$ cat src/rtl/bit_sched.sv
// bit_sched: serialises the set bits of a request word into a
// stream of bit indices, highest index first.
//
// Ports:
//   clk, rst        rising-edge clock, async active-high reset
//   in_valid/ready  request word handshake (in_ready high in IDLE)
//   in_data         request vector, bit i = requester i
//   out_valid/ready index handshake (out_valid high in SCAN)
//   out_idx         highest remaining set bit, WIDTH = none set
//   out_last        current index is the final one for the word
//   abort           synchronous flush of the word in flight
//   busy            high in SCAN
//   pending         remaining set-bit count (BIT_SCHED_PENDING_EN)
//
// Optional feature macro: BIT_SCHED_PENDING_EN
module bit_sched #(
   parameter int WIDTH = 32,
   parameter int IDXW  = 6
) (
   input  logic             clk,
   input  logic             rst,
   input  logic             in_valid,
   output logic             in_ready,
   input  logic [WIDTH-1:0] in_data,
   output logic             out_valid,
   input  logic             out_ready,
   output logic [IDXW-1:0]  out_idx,
   output logic             out_last,
   input  logic             abort,
   output logic             busy
`ifdef BIT_SCHED_PENDING_EN
   ,
   output logic [IDXW-1:0]  pending
`endif
);

   typedef enum logic {
      IDLE = 1'b0,
      SCAN = 1'b1
   } state_t;

   state_t           state_q, state_d;
   logic [WIDTH-1:0] mask_q, mask_d;

   logic [IDXW-1:0]  lead_idx;
   logic             one_or_less;

   // Leading-one encoder: ascending scan so the highest set bit wins.
   // An empty mask yields the "none" code WIDTH.
   always_comb begin
      lead_idx = IDXW'(WIDTH);
      for (int i = 0; i < WIDTH; i++) begin
         if (mask_q[i]) begin
            lead_idx = IDXW'(i);
         end
      end
   end

   // popcount(mask) <= 1 without a full adder tree.
   assign one_or_less = ((mask_q & (mask_q - WIDTH'(1))) == '0);

`ifdef BIT_SCHED_PENDING_EN
   logic [IDXW-1:0] pop_cnt;

   always_comb begin
      pop_cnt = '0;
      for (int i = 0; i < WIDTH; i++) begin
         pop_cnt = pop_cnt + IDXW'(mask_q[i]);
      end
   end

   // mask is held at zero in IDLE, so this is already 0 there.
   assign pending = (state_q == SCAN) ? pop_cnt : '0;
`endif

   // Output decode: everything depends on state and mask only.
   always_comb begin
      in_ready  = 1'b1;
      out_valid = 1'b0;
      out_idx   = '0;
      out_last  = 1'b0;
      busy      = 1'b0;
      unique case (state_q)
         IDLE: begin
            in_ready = 1'b1;
         end
         SCAN: begin
            in_ready  = 1'b0;
            out_valid = 1'b1;
            busy      = 1'b1;
            out_idx   = lead_idx;
            out_last  = one_or_less;
         end
         default: begin
            in_ready = 1'b1;
         end
      endcase
   end

   // Next-state logic.
   always_comb begin
      state_d = state_q;
      mask_d  = mask_q;
      unique case (state_q)
         IDLE: begin
            // abort wins over an offered word
            if (!abort && in_valid) begin
               mask_d  = in_data;
               state_d = SCAN;
            end
         end
         SCAN: begin
            if (abort) begin
               // any same-cycle handshake is discarded
               mask_d  = '0;
               state_d = IDLE;
            end else if (out_ready) begin
               for (int i = 0; i < WIDTH; i++) begin
                  if (IDXW'(i) == lead_idx) begin
                     mask_d[i] = 1'b0;
                  end
               end
               if (one_or_less) begin
                  mask_d  = '0;
                  state_d = IDLE;
               end
            end
         end
         default: begin
            mask_d  = '0;
            state_d = IDLE;
         end
      endcase
   end

   always_ff @(posedge clk or posedge rst) begin
      if (rst) begin
         state_q <= IDLE;
         mask_q  <= '0;
      end else begin
         state_q <= state_d;
         mask_q  <= mask_d;
      end
   end

endmodule
$ cat config.mk
export PLATFORM = asap7
export DESIGN_NAME = bit_sched
export DESIGN_NICKNAME = d
export VERILOG_FILES = /design/src/rtl/bit_sched.sv
export SDC_FILE = /design/constraint.sdc
export NUM_CORES = 1
export LEC_CHECK = 0
export ABC_AREA = 1
export BUFFER_PORTS_ARGS = -buffer_cell BUFx2_ASAP7_75t_R
export CAP_MARGIN = 10
export CELL_PAD_IN_SITES_DETAIL_PLACEMENT = 1
export CELL_PAD_IN_SITES_GLOBAL_PLACEMENT = 2
export CORE_ASPECT_RATIO = 1.25
export CORE_MARGIN = 1
export CORE_UTILIZATION = 25
export CORNER = BC
export DETAILED_ROUTE_END_ITERATION = 7
export GPL_ROUTABILITY_DRIVEN = 0
export GPL_TIMING_DRIVEN = 0
export HOLD_SLACK_MARGIN = 6.0
export PLACE_DENSITY = 0.7
export SLEW_MARGIN = 40
export SYNTH_ARGS = -nofsm -noshare
export SYNTH_HDL_FRONTEND = slang
export SYNTH_SLANG_ARGS = --single-unit
$ cat constraint.sdc
# times in ps, capacitances in fF
create_clock -name clk -period 500 [get_ports clk]
set_input_delay 150 -clock clk [delete_from_list [all_inputs] [get_ports clk]]
set_output_delay 150 -clock clk [all_outputs]
set_load 0.5 [all_outputs]
==> results of run 1 <==
-- path summary, 6_finish.rpt --
check / startpoint / to / slack, ps / depth (start not counted)
hold / removal: mask_q[31] / mask_q[31] / 44 / 1
min in group asynchronous: rst / mask_q[0] / 126 / 2
max in group asynchronous: rst / mask_q[26] / 344 / 2
setup reg to reg: mask_q[4] / mask_q[13] / 106 / 18
hold reg to reg: mask_q[31] / mask_q[31] / 44 / 1
setup / recovery: mask_q[4] / out_idx[1] / 12 / 13
-- registers in the layout, indices dropped and copies added, names as in the netlist --
register,count
mask_q,32
state_q,1
-- cell families (layout without fill, tap and decap cells) --
group	Yosys count	after routing
other	1	33
flip-flops	33	33
adder cells (fa/ha/maj)	1	1
buffers and inverters	87	142
AND/OR/NAND/NOR	230	230
AO/OA/AOI/OAI	130	130
-- power by group through the flow --
stage / Combinational (mW) / Sequential (mW) / Clock (mW)
CTS: 0.694 / 0.192 / 0.0901
global route: 0.722 / 0.196 / 0.0931
finish: 0.691 / 0.192 / 0.0892
detailed placement: 0.687 / 0.195 / 0
global placement: 0.681 / 0.194 / 0
floorplan: 0.595 / 0.187 / 0
-- synthesized netlist by cell type (2+ instances only) --
master        n  share of area (%)
OA21x2        9                1.6
NOR2x1       13                2.0
NAND2x1      86                 13
AND5x1        3               0.62
NAND3x1      10                2.9
AND3x1       21                3.3
NAND2x2       3               0.78
NOR3x1       30                8.6
AO21x1       24                3.7
BUFx2        14                1.8
OA211x2       2               0.42
INVx1        63                4.9
OR2x2         2               0.31
AOI21x1      44                9.1
BUFx12f       3                1.4
OAI21x1      46                9.6
AND2x4        2               0.52
DFFASRHQNx1  33                 22
BUFx3         5               0.78
AND3x4        2               0.73
AND2x2       51                8.0
AND4x1        5               0.91
-- stage by stage --
stage                     power [mW]  cell area, sq um  worst slack (ps)  util [%]
after floorplan                0.782              57.5              79.7         -
after global placement         0.875              64.4              39.2      29.3
after detailed placement       0.882              64.4              38.6      29.3
after CTS                      0.976              65.6              11.9      29.9
after global routing            1.01              65.6             0.482      29.9
final                          0.972              65.6              11.5      29.9
-- layout make-up --
| cell class | count | area (sq um) | area share [%] |
|---|---|---|---|
| plain buffers | 23 | 2.38 | 3.62 |
| clock buffers | 8 | 1.05 | 1.60 |
| inverters | 64 | 2.84 | 4.33 |
| multi-input cells | 361 | 38.4 | 58.5 |
| flip-flops and latches | 33 | 12.5 | 19.1 |
| well taps | 122 | 3.56 | 5.42 |
| tie cells | 33 | 1.44 | 2.20 |
| repair buffers | 47 | 3.44 | 5.25 |
-- worst register-to-register path: stages (launching register included) --
cell         delay [ps]
DFFASRHQNx1          55
AND2x2               24
AND2x2               20
NAND2x2              11
INVx1                20
AO21x1               20
AND4x1               22
AND3x1               19
AND3x1               19
AND3x1               21
AND3x1               21
NAND2x1              11
NAND2x1              15
NAND2x2              21
INVx3                13
BUFx12f              17
BUFx4f               29
OAI21x1              15
NAND2x1               9
-- per-layer routing --
layer | share of wire, % | vias to the layer above | global-route usage [%]
M5 | 2.2 | 0 | 1.41
M1 | - | 1723 | -
M6 | 0 | 0 | 0
M4 | 4.3 | 31 | 1.11
M3 | 57 | 142 | 16.5
M2 | 36 | 2417 | 12.8
M7 | 0 | - | 0
-- repair_timing --
item	4_1_cts	5_1_grt
endpoints found under the setup margin	1	0
gates resized for setup	1	0
setup buffers	1	0
==> flow_summary.ini, run 1 <==
[run_status]
status = finished, final reports clean

[placed_design]
dp_hpwl_mm = 1.35
io_buffers = 46
placedCellCount = 682

[setup_path]
worst_path_largest_cell_delay_ps = 56
worstPathArrival_ps = 338
path_buf_inv = 3
crit_chain = AND2x2 > AO21x1 > AO21x1 > AO21x1 > AO21x1 > AO21x1 > AO21x1 > NAND3x1 > AND3x1 > BUFx2 > BUFx2 > NOR2x1 > BUFx2
cp_slowest_cell = DFFASRHQNx1
worstSetupStartpointType = flop
required_ps = 350
end_kind = primary output
crit_fanout = 10
path_class = reg2out
cpMostUsedCell = AO21x1
path_delay_family = compound AO/OA/AOI/OAI gates

[floorplanning]
rows = 61
die-area_sq_um = 289
io_pins = 47
core_sq_um = 220
die_x_um = 15.4
die_y_um = 18.8
start_util_pct = 25.5

[synthesis]
synth_compound_area_share_pct = 25.8
ys_ff_latch = 33
synth_area_per_cell_sq_um = 0.116
synthArstFlopShare_pct = 100
ys_types = 33
yosys.area_share.simple_pct = 42.3
yosys.area_share.adder_pct = 0.234
synth_comb_area_leader = simple AND/OR/NAND/NOR gates
yosysWarnings = 1
synth-xor-area-share_pct = 0
ys_seq_area_share_pct = 22.3
syn-instance-count = 482
ys.flop_type = DFFASRHQNx1
syn_area_sq_um = 56.1

[timing]
fin_skew_ps = 2.58
layout_min_cycle_time_ps = 488
tightest_slew_ps = 120
maxSlewHeadroom_pct = 62.6
min_period_over_period_pct = 97.7
slew_viol_final = 0
grt_setup_unrepaired = false
clock.fmax_mhz = 2050
setup_tns_ps = 0
holdWs_ps = 44.1
setup_viol = 0
hold_viol = 0

[global_routing]
grt_max_degree = 34
grt_pass1_vias = 4265
track_usage_pct = 6.67
grt_overflow_total = 0
grt_pass1_wl_mm = 2.35

[power]
p_switching_mw = 0.526
p_int_mw = 0.447
ir_drop_mv = 2.59
p_clk_share_pct = 9.2
switching_share_pct = 54.0
power.density_nw_per_um2 = 14800
sequentialPowerShare_pct = 19.8
p_leak_nw = 34.2
pwr-share-comb_pct = 71.1

[clock_network]
cts_buffers = 5
clockBufferDepth = 2
cts_tree = done
clk_latency_ps = 42
htreeDepth = 2
clock-sinks = 33
clkTransAtPathRegs_ps = 16
clock_tree.root_cell = BUFx4
ctsHoldBuffers = 0

[routing]
drt_iter0_markers = 65
wirelength_mm = 1.56
wl_per_cell_um = 2.26
drcViolationCount = 0
avgViaCountPerCell = 6.24
ant_nets = 0
wl_m4_um = 67
vias = 4313
firstDrtPassIters = 4
wl_m3_um = 894
m2_length_um = 562

[cells_and_area]
final_cells = 691
drive_gt1_share_pct = 26.9
area_growth_pct = 16.9
nets = 605
final_cell_mix = NAND2x1, INVx1, BUFx2
fillers = 1271
mostFrequentLayoutCell = NAND2x1
antenna_cells = 0

[run]
max_cap_viol_count = 0

[hold_path]
hold_path_class = reg2reg
No activity file was read; power rests on OpenSTA's default activity.
==> inputs of run 2 (changes only) <==
--- a/config.mk
+++ b/config.mk
@@ -6,7 +6,6 @@
 export NUM_CORES = 1
 export LEC_CHECK = 0
 export ABC_AREA = 1
-export BUFFER_PORTS_ARGS = -buffer_cell BUFx2_ASAP7_75t_R
 export CAP_MARGIN = 10
 export CELL_PAD_IN_SITES_DETAIL_PLACEMENT = 1
 export CELL_PAD_IN_SITES_GLOBAL_PLACEMENT = 2
@@ -14,11 +13,14 @@
 export CORE_MARGIN = 1
 export CORE_UTILIZATION = 25
 export CORNER = BC
+export CTS_CLUSTER_SIZE = 12
 export DETAILED_ROUTE_END_ITERATION = 7
+export DONT_BUFFER_PORTS = 1
 export GPL_ROUTABILITY_DRIVEN = 0
 export GPL_TIMING_DRIVEN = 0
 export HOLD_SLACK_MARGIN = 6.0
-export PLACE_DENSITY = 0.7
+export PLACE_DENSITY = 0.67
+export SKIP_CTS_REPAIR_TIMING = 1
 export SLEW_MARGIN = 40
 export SYNTH_ARGS = -nofsm -noshare
 export SYNTH_HDL_FRONTEND = slang
==> flow_summary.ini, run 2 (synthesized netlist as in run 1, its figures left out) <==
[timing]
tightest_slew_ps = 114
holdWs_ps = 44.4
min_period_over_period_pct = 96.5
hold_viol = 0
grt_setup_unrepaired = false
fin_skew_ps = 2.12
clock.fmax_mhz = 2070
setup_viol = 0
slew_viol_final = 0
layout_min_cycle_time_ps = 483
setup_tns_ps = 0
maxSlewHeadroom_pct = 64.5

[floorplanning]
rows = 61
io_pins = 47
die_x_um = 15.4
die-area_sq_um = 289
start_util_pct = 25.5
core_sq_um = 220
die_y_um = 18.8

[routing]
ant_nets = 0
avgViaCountPerCell = 6.33
drt_iter0_markers = 32
drcViolationCount = 0
firstDrtPassIters = 3
wirelength_mm = 1.51
m2_length_um = 543
vias = 4079
wl_per_cell_um = 2.35
wl_m3_um = 850
wl_m4_um = 73

[cells_and_area]
final_cell_mix = NAND2x1, INVx1, AND2x2
nets = 558
fin_util_pct = 28.3
mostFrequentLayoutCell = NAND2x1
largest_reg_flops = 32
largest-register = mask_q
area_growth_pct = 10.8
drive_gt1_share_pct = 20.3
antenna_cells = 0
multi_input_area_sq_um = 38.4
fillers = 1269
top_regs = mask_q (32), state_q (1)
regArea_sq_um = 12.5
final_cells = 644

[run]
max_cap_viol_count = 0

[clock_network]
cts_tree = done
clk_latency_ps = 42
clkTransAtPathRegs_ps = 16
htreeDepth = 2
clock-sinks = 33
clockBufferDepth = 2
cts_buffers = 5
clock_tree.root_cell = BUFx4

[power]
finalPower_mw = 0.953
p_leak_nw = 32.1
power.density_nw_per_um2 = 15300
ir_drop_mv = 3.08

[run_status]
status = finished, final reports clean

[global_routing]
grt_max_degree = 34
grt_pass1_vias = 4071
grt_pass1_wl_mm = 2.27
grt_overflow_total = 0
track_usage_pct = 6.49

[hold_path]
hold_path_class = reg2reg

[setup_path]
worstPathArrival_ps = 333
worstSetupStartpointType = flop
path_class = reg2out
crit_fanout = 10
required_ps = 350
end_kind = primary output

[placed_design]
io_buffers = 0
dp_hpwl_mm = 1.33
placedCellCount = 636
run 2: cell count changes in the layout (fill, tap and decap cells not counted), sizes merged:
| cell | change |
|---|---|
| BUF | -47 |
run 2: worst paths after layout:
kind | from | endpoint | slack, ps | cells after the start
worst max-delay path | mask_q[2] | out_idx[0] | 17 | 17
worst min-delay path | mask_q[31] | mask_q[31] | 44 | 1
worst max register to register | mask_q[4] | mask_q[21] | 108 | 18
worst min register to register | mask_q[31] | mask_q[31] | 44 | 1
max in group asynchronous | rst | mask_q[29] | 358 | 1
min in group asynchronous | rst | mask_q[5] | 115 | 1
run 2: power by group:
part           leakage, nW  internal (mW)  switching, mW
Sequential            3.66          0.139         0.0541
Combinational         27.6          0.242          0.429
Clock                0.881         0.0532         0.0352
Total                 32.1          0.434          0.519
run 2: critical path: stages, from the launching register on:
cell,delay [ps]
DFFASRHQNx1,51
INVx1,21
OAI21x1,10
AOI21x1,11
OAI21x1,10
AOI21x1,11
OAI21x1,9
AOI21x1,11
OAI21x1,9
AOI21x1,12
OAI21x1,9
AOI21x1,12
OAI21x1,9
AOI21x1,12
OAI21x1,10
AOI21x1,32
BUFx3,35
NOR2x1,11
run 2: cell type report:
cell class | count | share of cell area, %
plain buffers | 23 | 3.82
clock buffers | 8 | 1.69
inverters | 64 | 4.57
multi-input cells | 361 | 61.7
flip-flops and latches | 33 | 20.1
well taps | 122 | 5.72
tie cells | 33 | 2.32
run 2: metal layers:
metal  share of wire, %  global-route usage [%]  vias to the layer above
M3                   56                    15.5                      122
M4                  4.8                    1.49                       32
M1                    -                       -                     1629
M6                    0                       0                        0
M2                   36                    12.4                     2296
M5                  3.0                    1.75                        0
M7                    0                       0                        -
run 2: through the flow:
step	setup slack [ps]	instance area, sq um
6_report	17.5	62.2
5_1_grt	0.153	62.2
4_1_cts	6.42	62.1
3_5_place_dp	54.9	61.1
3_3_place_gp	56.4	61.1
2_1_floorplan	79.7	57.5
==> inputs of run 3 (changes only) <==
--- a/config.mk
+++ b/config.mk
@@ -11,7 +11,7 @@
 export CELL_PAD_IN_SITES_GLOBAL_PLACEMENT = 2
 export CORE_ASPECT_RATIO = 1.25
 export CORE_MARGIN = 1
-export CORE_UTILIZATION = 25
+export CORE_UTILIZATION = 41
 export CORNER = BC
 export CTS_CLUSTER_SIZE = 12
 export DETAILED_ROUTE_END_ITERATION = 7
@@ -19,7 +19,7 @@
 export GPL_ROUTABILITY_DRIVEN = 0
 export GPL_TIMING_DRIVEN = 0
 export HOLD_SLACK_MARGIN = 6.0
-export PLACE_DENSITY = 0.67
+export PLACE_DENSITY = 0.94
 export SKIP_CTS_REPAIR_TIMING = 1
 export SLEW_MARGIN = 40
 export SYNTH_ARGS = -nofsm -noshare
==> constraint.sdc (replaced) <==
# times in ps, capacitances in fF
create_clock -name clk -period 500 [get_ports clk]
set_input_delay 150 -clock clk [delete_from_list [all_inputs] [get_ports clk]]
set_output_delay 150 -clock clk [all_outputs]
set_load 10 [all_outputs]
==> flow_summary.ini, run 3 (synthesized netlist as in run 1, its figures left out) <==
[setup_path]
worstSetupStartpointType = flop
worstPathArrival_ps = 342
path_class = reg2out
required_ps = 350
end_kind = primary output
crit_fanout = 10

[routing]
drt_iter0_markers = 36
wl_m3_um = 806
avgViaCountPerCell = 6.87
m2_length_um = 482
wl_m4_um = 73
vias = 4259
firstDrtPassIters = 3
ant_nets = 0
wl_per_cell_um = 2.27
drcViolationCount = 0
wirelength_mm = 1.41

[clock_network]
clock_tree.root_cell = BUFx4
clock-sinks = 33
clkTransAtPathRegs_ps = 15
htreeDepth = 2
clockBufferDepth = 2
clk_latency_ps = 41
cts_buffers = 5
cts_tree = done

[global_routing]
grt_overflow_total = 0
grt_max_degree = 34
grt_pass1_vias = 4122
grt_pass1_wl_mm = 2.17
track_usage_pct = 9.41

[timing]
maxSlewHeadroom_pct = 64.1
setup_tns_ps = 0
tightest_slew_ps = 115
setup_viol = 0
layout_min_cycle_time_ps = 492
grt_setup_unrepaired = false
min_period_over_period_pct = 98.4
slew_viol_final = 0
worst_slack_ps = 7.82
clock.fmax_mhz = 2030
hold_viol = 0
fin_skew_ps = 2.80

[floorplanning]
die_y_um = 15.1
start_util_pct = 41.5
io_pins = 47
core_sq_um = 135
die_x_um = 12.5
die-area_sq_um = 188
rows = 48

[cells_and_area]
largest_reg_flops = 32
final_cell_mix = NAND2x1, INVx1, AND2x2
top_regs = mask_q (32), state_q (1)
nets = 561
drive_gt1_share_pct = 21.0
largest-register = mask_q
final_area_sq_um = 61.5
fillers = 975
antenna_cells = 0
mostFrequentLayoutCell = NAND2x1
area_growth_pct = 9.61
regArea_sq_um = 12.5
multi_input_area_sq_um = 38.5

[placed_design]
dp_slack_ps = 23.8
place_area_sq_um = 60.3
dp_hpwl_mm = 1.22
io_buffers = 0

[power]
power.density_nw_per_um2 = 15800
ir_drop_mv = 3.75
p_leak_nw = 32.1

[hold_path]
hold_path_class = reg2reg

[run_status]
status = finished, final reports clean

[run]
max_cap_viol_count = 0
## run 3: cell count changes in the layout (fill, tap and decap cells not counted)
cell and change:
BUFx8 +1, NOR2x1 -2, BUFx12 -2, NOR2x2 +2, BUFx4f +1, BUFx3 +2
## run 3: worst max-delay path: stages, from the launching register on
cell and delay [ps]:
DFFASRHQNx1 57, AND2x2 24, AO21x1 16, AO21x1 16
AO21x1 16, AO21x1 16, AO21x1 16, AO21x1 19
NAND3x1 11, AND3x1 20, BUFx2 19, BUFx2 36
NOR2x2 29
## run 3: where the power goes
group / total, mW / internal, mW / switching [mW]
Combinational: 0.709 / 0.252 / 0.457
Sequential: 0.195 / 0.139 / 0.0560
Clock: 0.0677 / 0.0354 / 0.0322
## run 3: path summary, 6_finish.rpt
path | from | end | slack, ps | depth (start not counted)
max in group asynchronous | rst | state_q | 358 | 1
hold reg to reg | mask_q[31] | mask_q[31] | 44 | 1
setup reg to reg | mask_q[4] | mask_q[19] | 108 | 18
hold / removal | mask_q[31] | mask_q[31] | 44 | 1
setup / recovery | mask_q[4] | out_idx[1] | 8 | 12
min in group asynchronous | rst | mask_q[0] | 115 | 1
## run 3: stage by stage
step | instances | hold slack [ps] | utilization [%] | power [mW]
after floorplan | 514 | 41.2 | - | 0.808
after global placement | 610 | 43.4 | 44.7 | 0.875
after detailed placement | 610 | 44.1 | 44.7 | 0.886
after CTS | 617 | 44.4 | 45.2 | 0.954
after global routing | 620 | 46.2 | 45.5 | 1.01
final | 620 | 44.2 | 45.5 | 0.971
## run 3: area by class of cell
class / count / share of cell area, %
multi-input combinational: 361 / 62.6
sequential: 33 / 20.3
inverter: 64 / 4.62
tap: 96 / 4.55
buffer: 23 / 3.91
tie: 33 / 2.35
clock buffer: 7 / 1.23
timing repair buffer: 3 / 0.427
## run 3: layer usage
layer,up-vias,share of wire [%],track usage (%)
M7,-,0,0
M6,0,0,0
M1,1634,-,-
M3,176,57,22.2
M5,0,3.3,2.43
M4,40,5.2,1.63
M2,2409,34,18.7
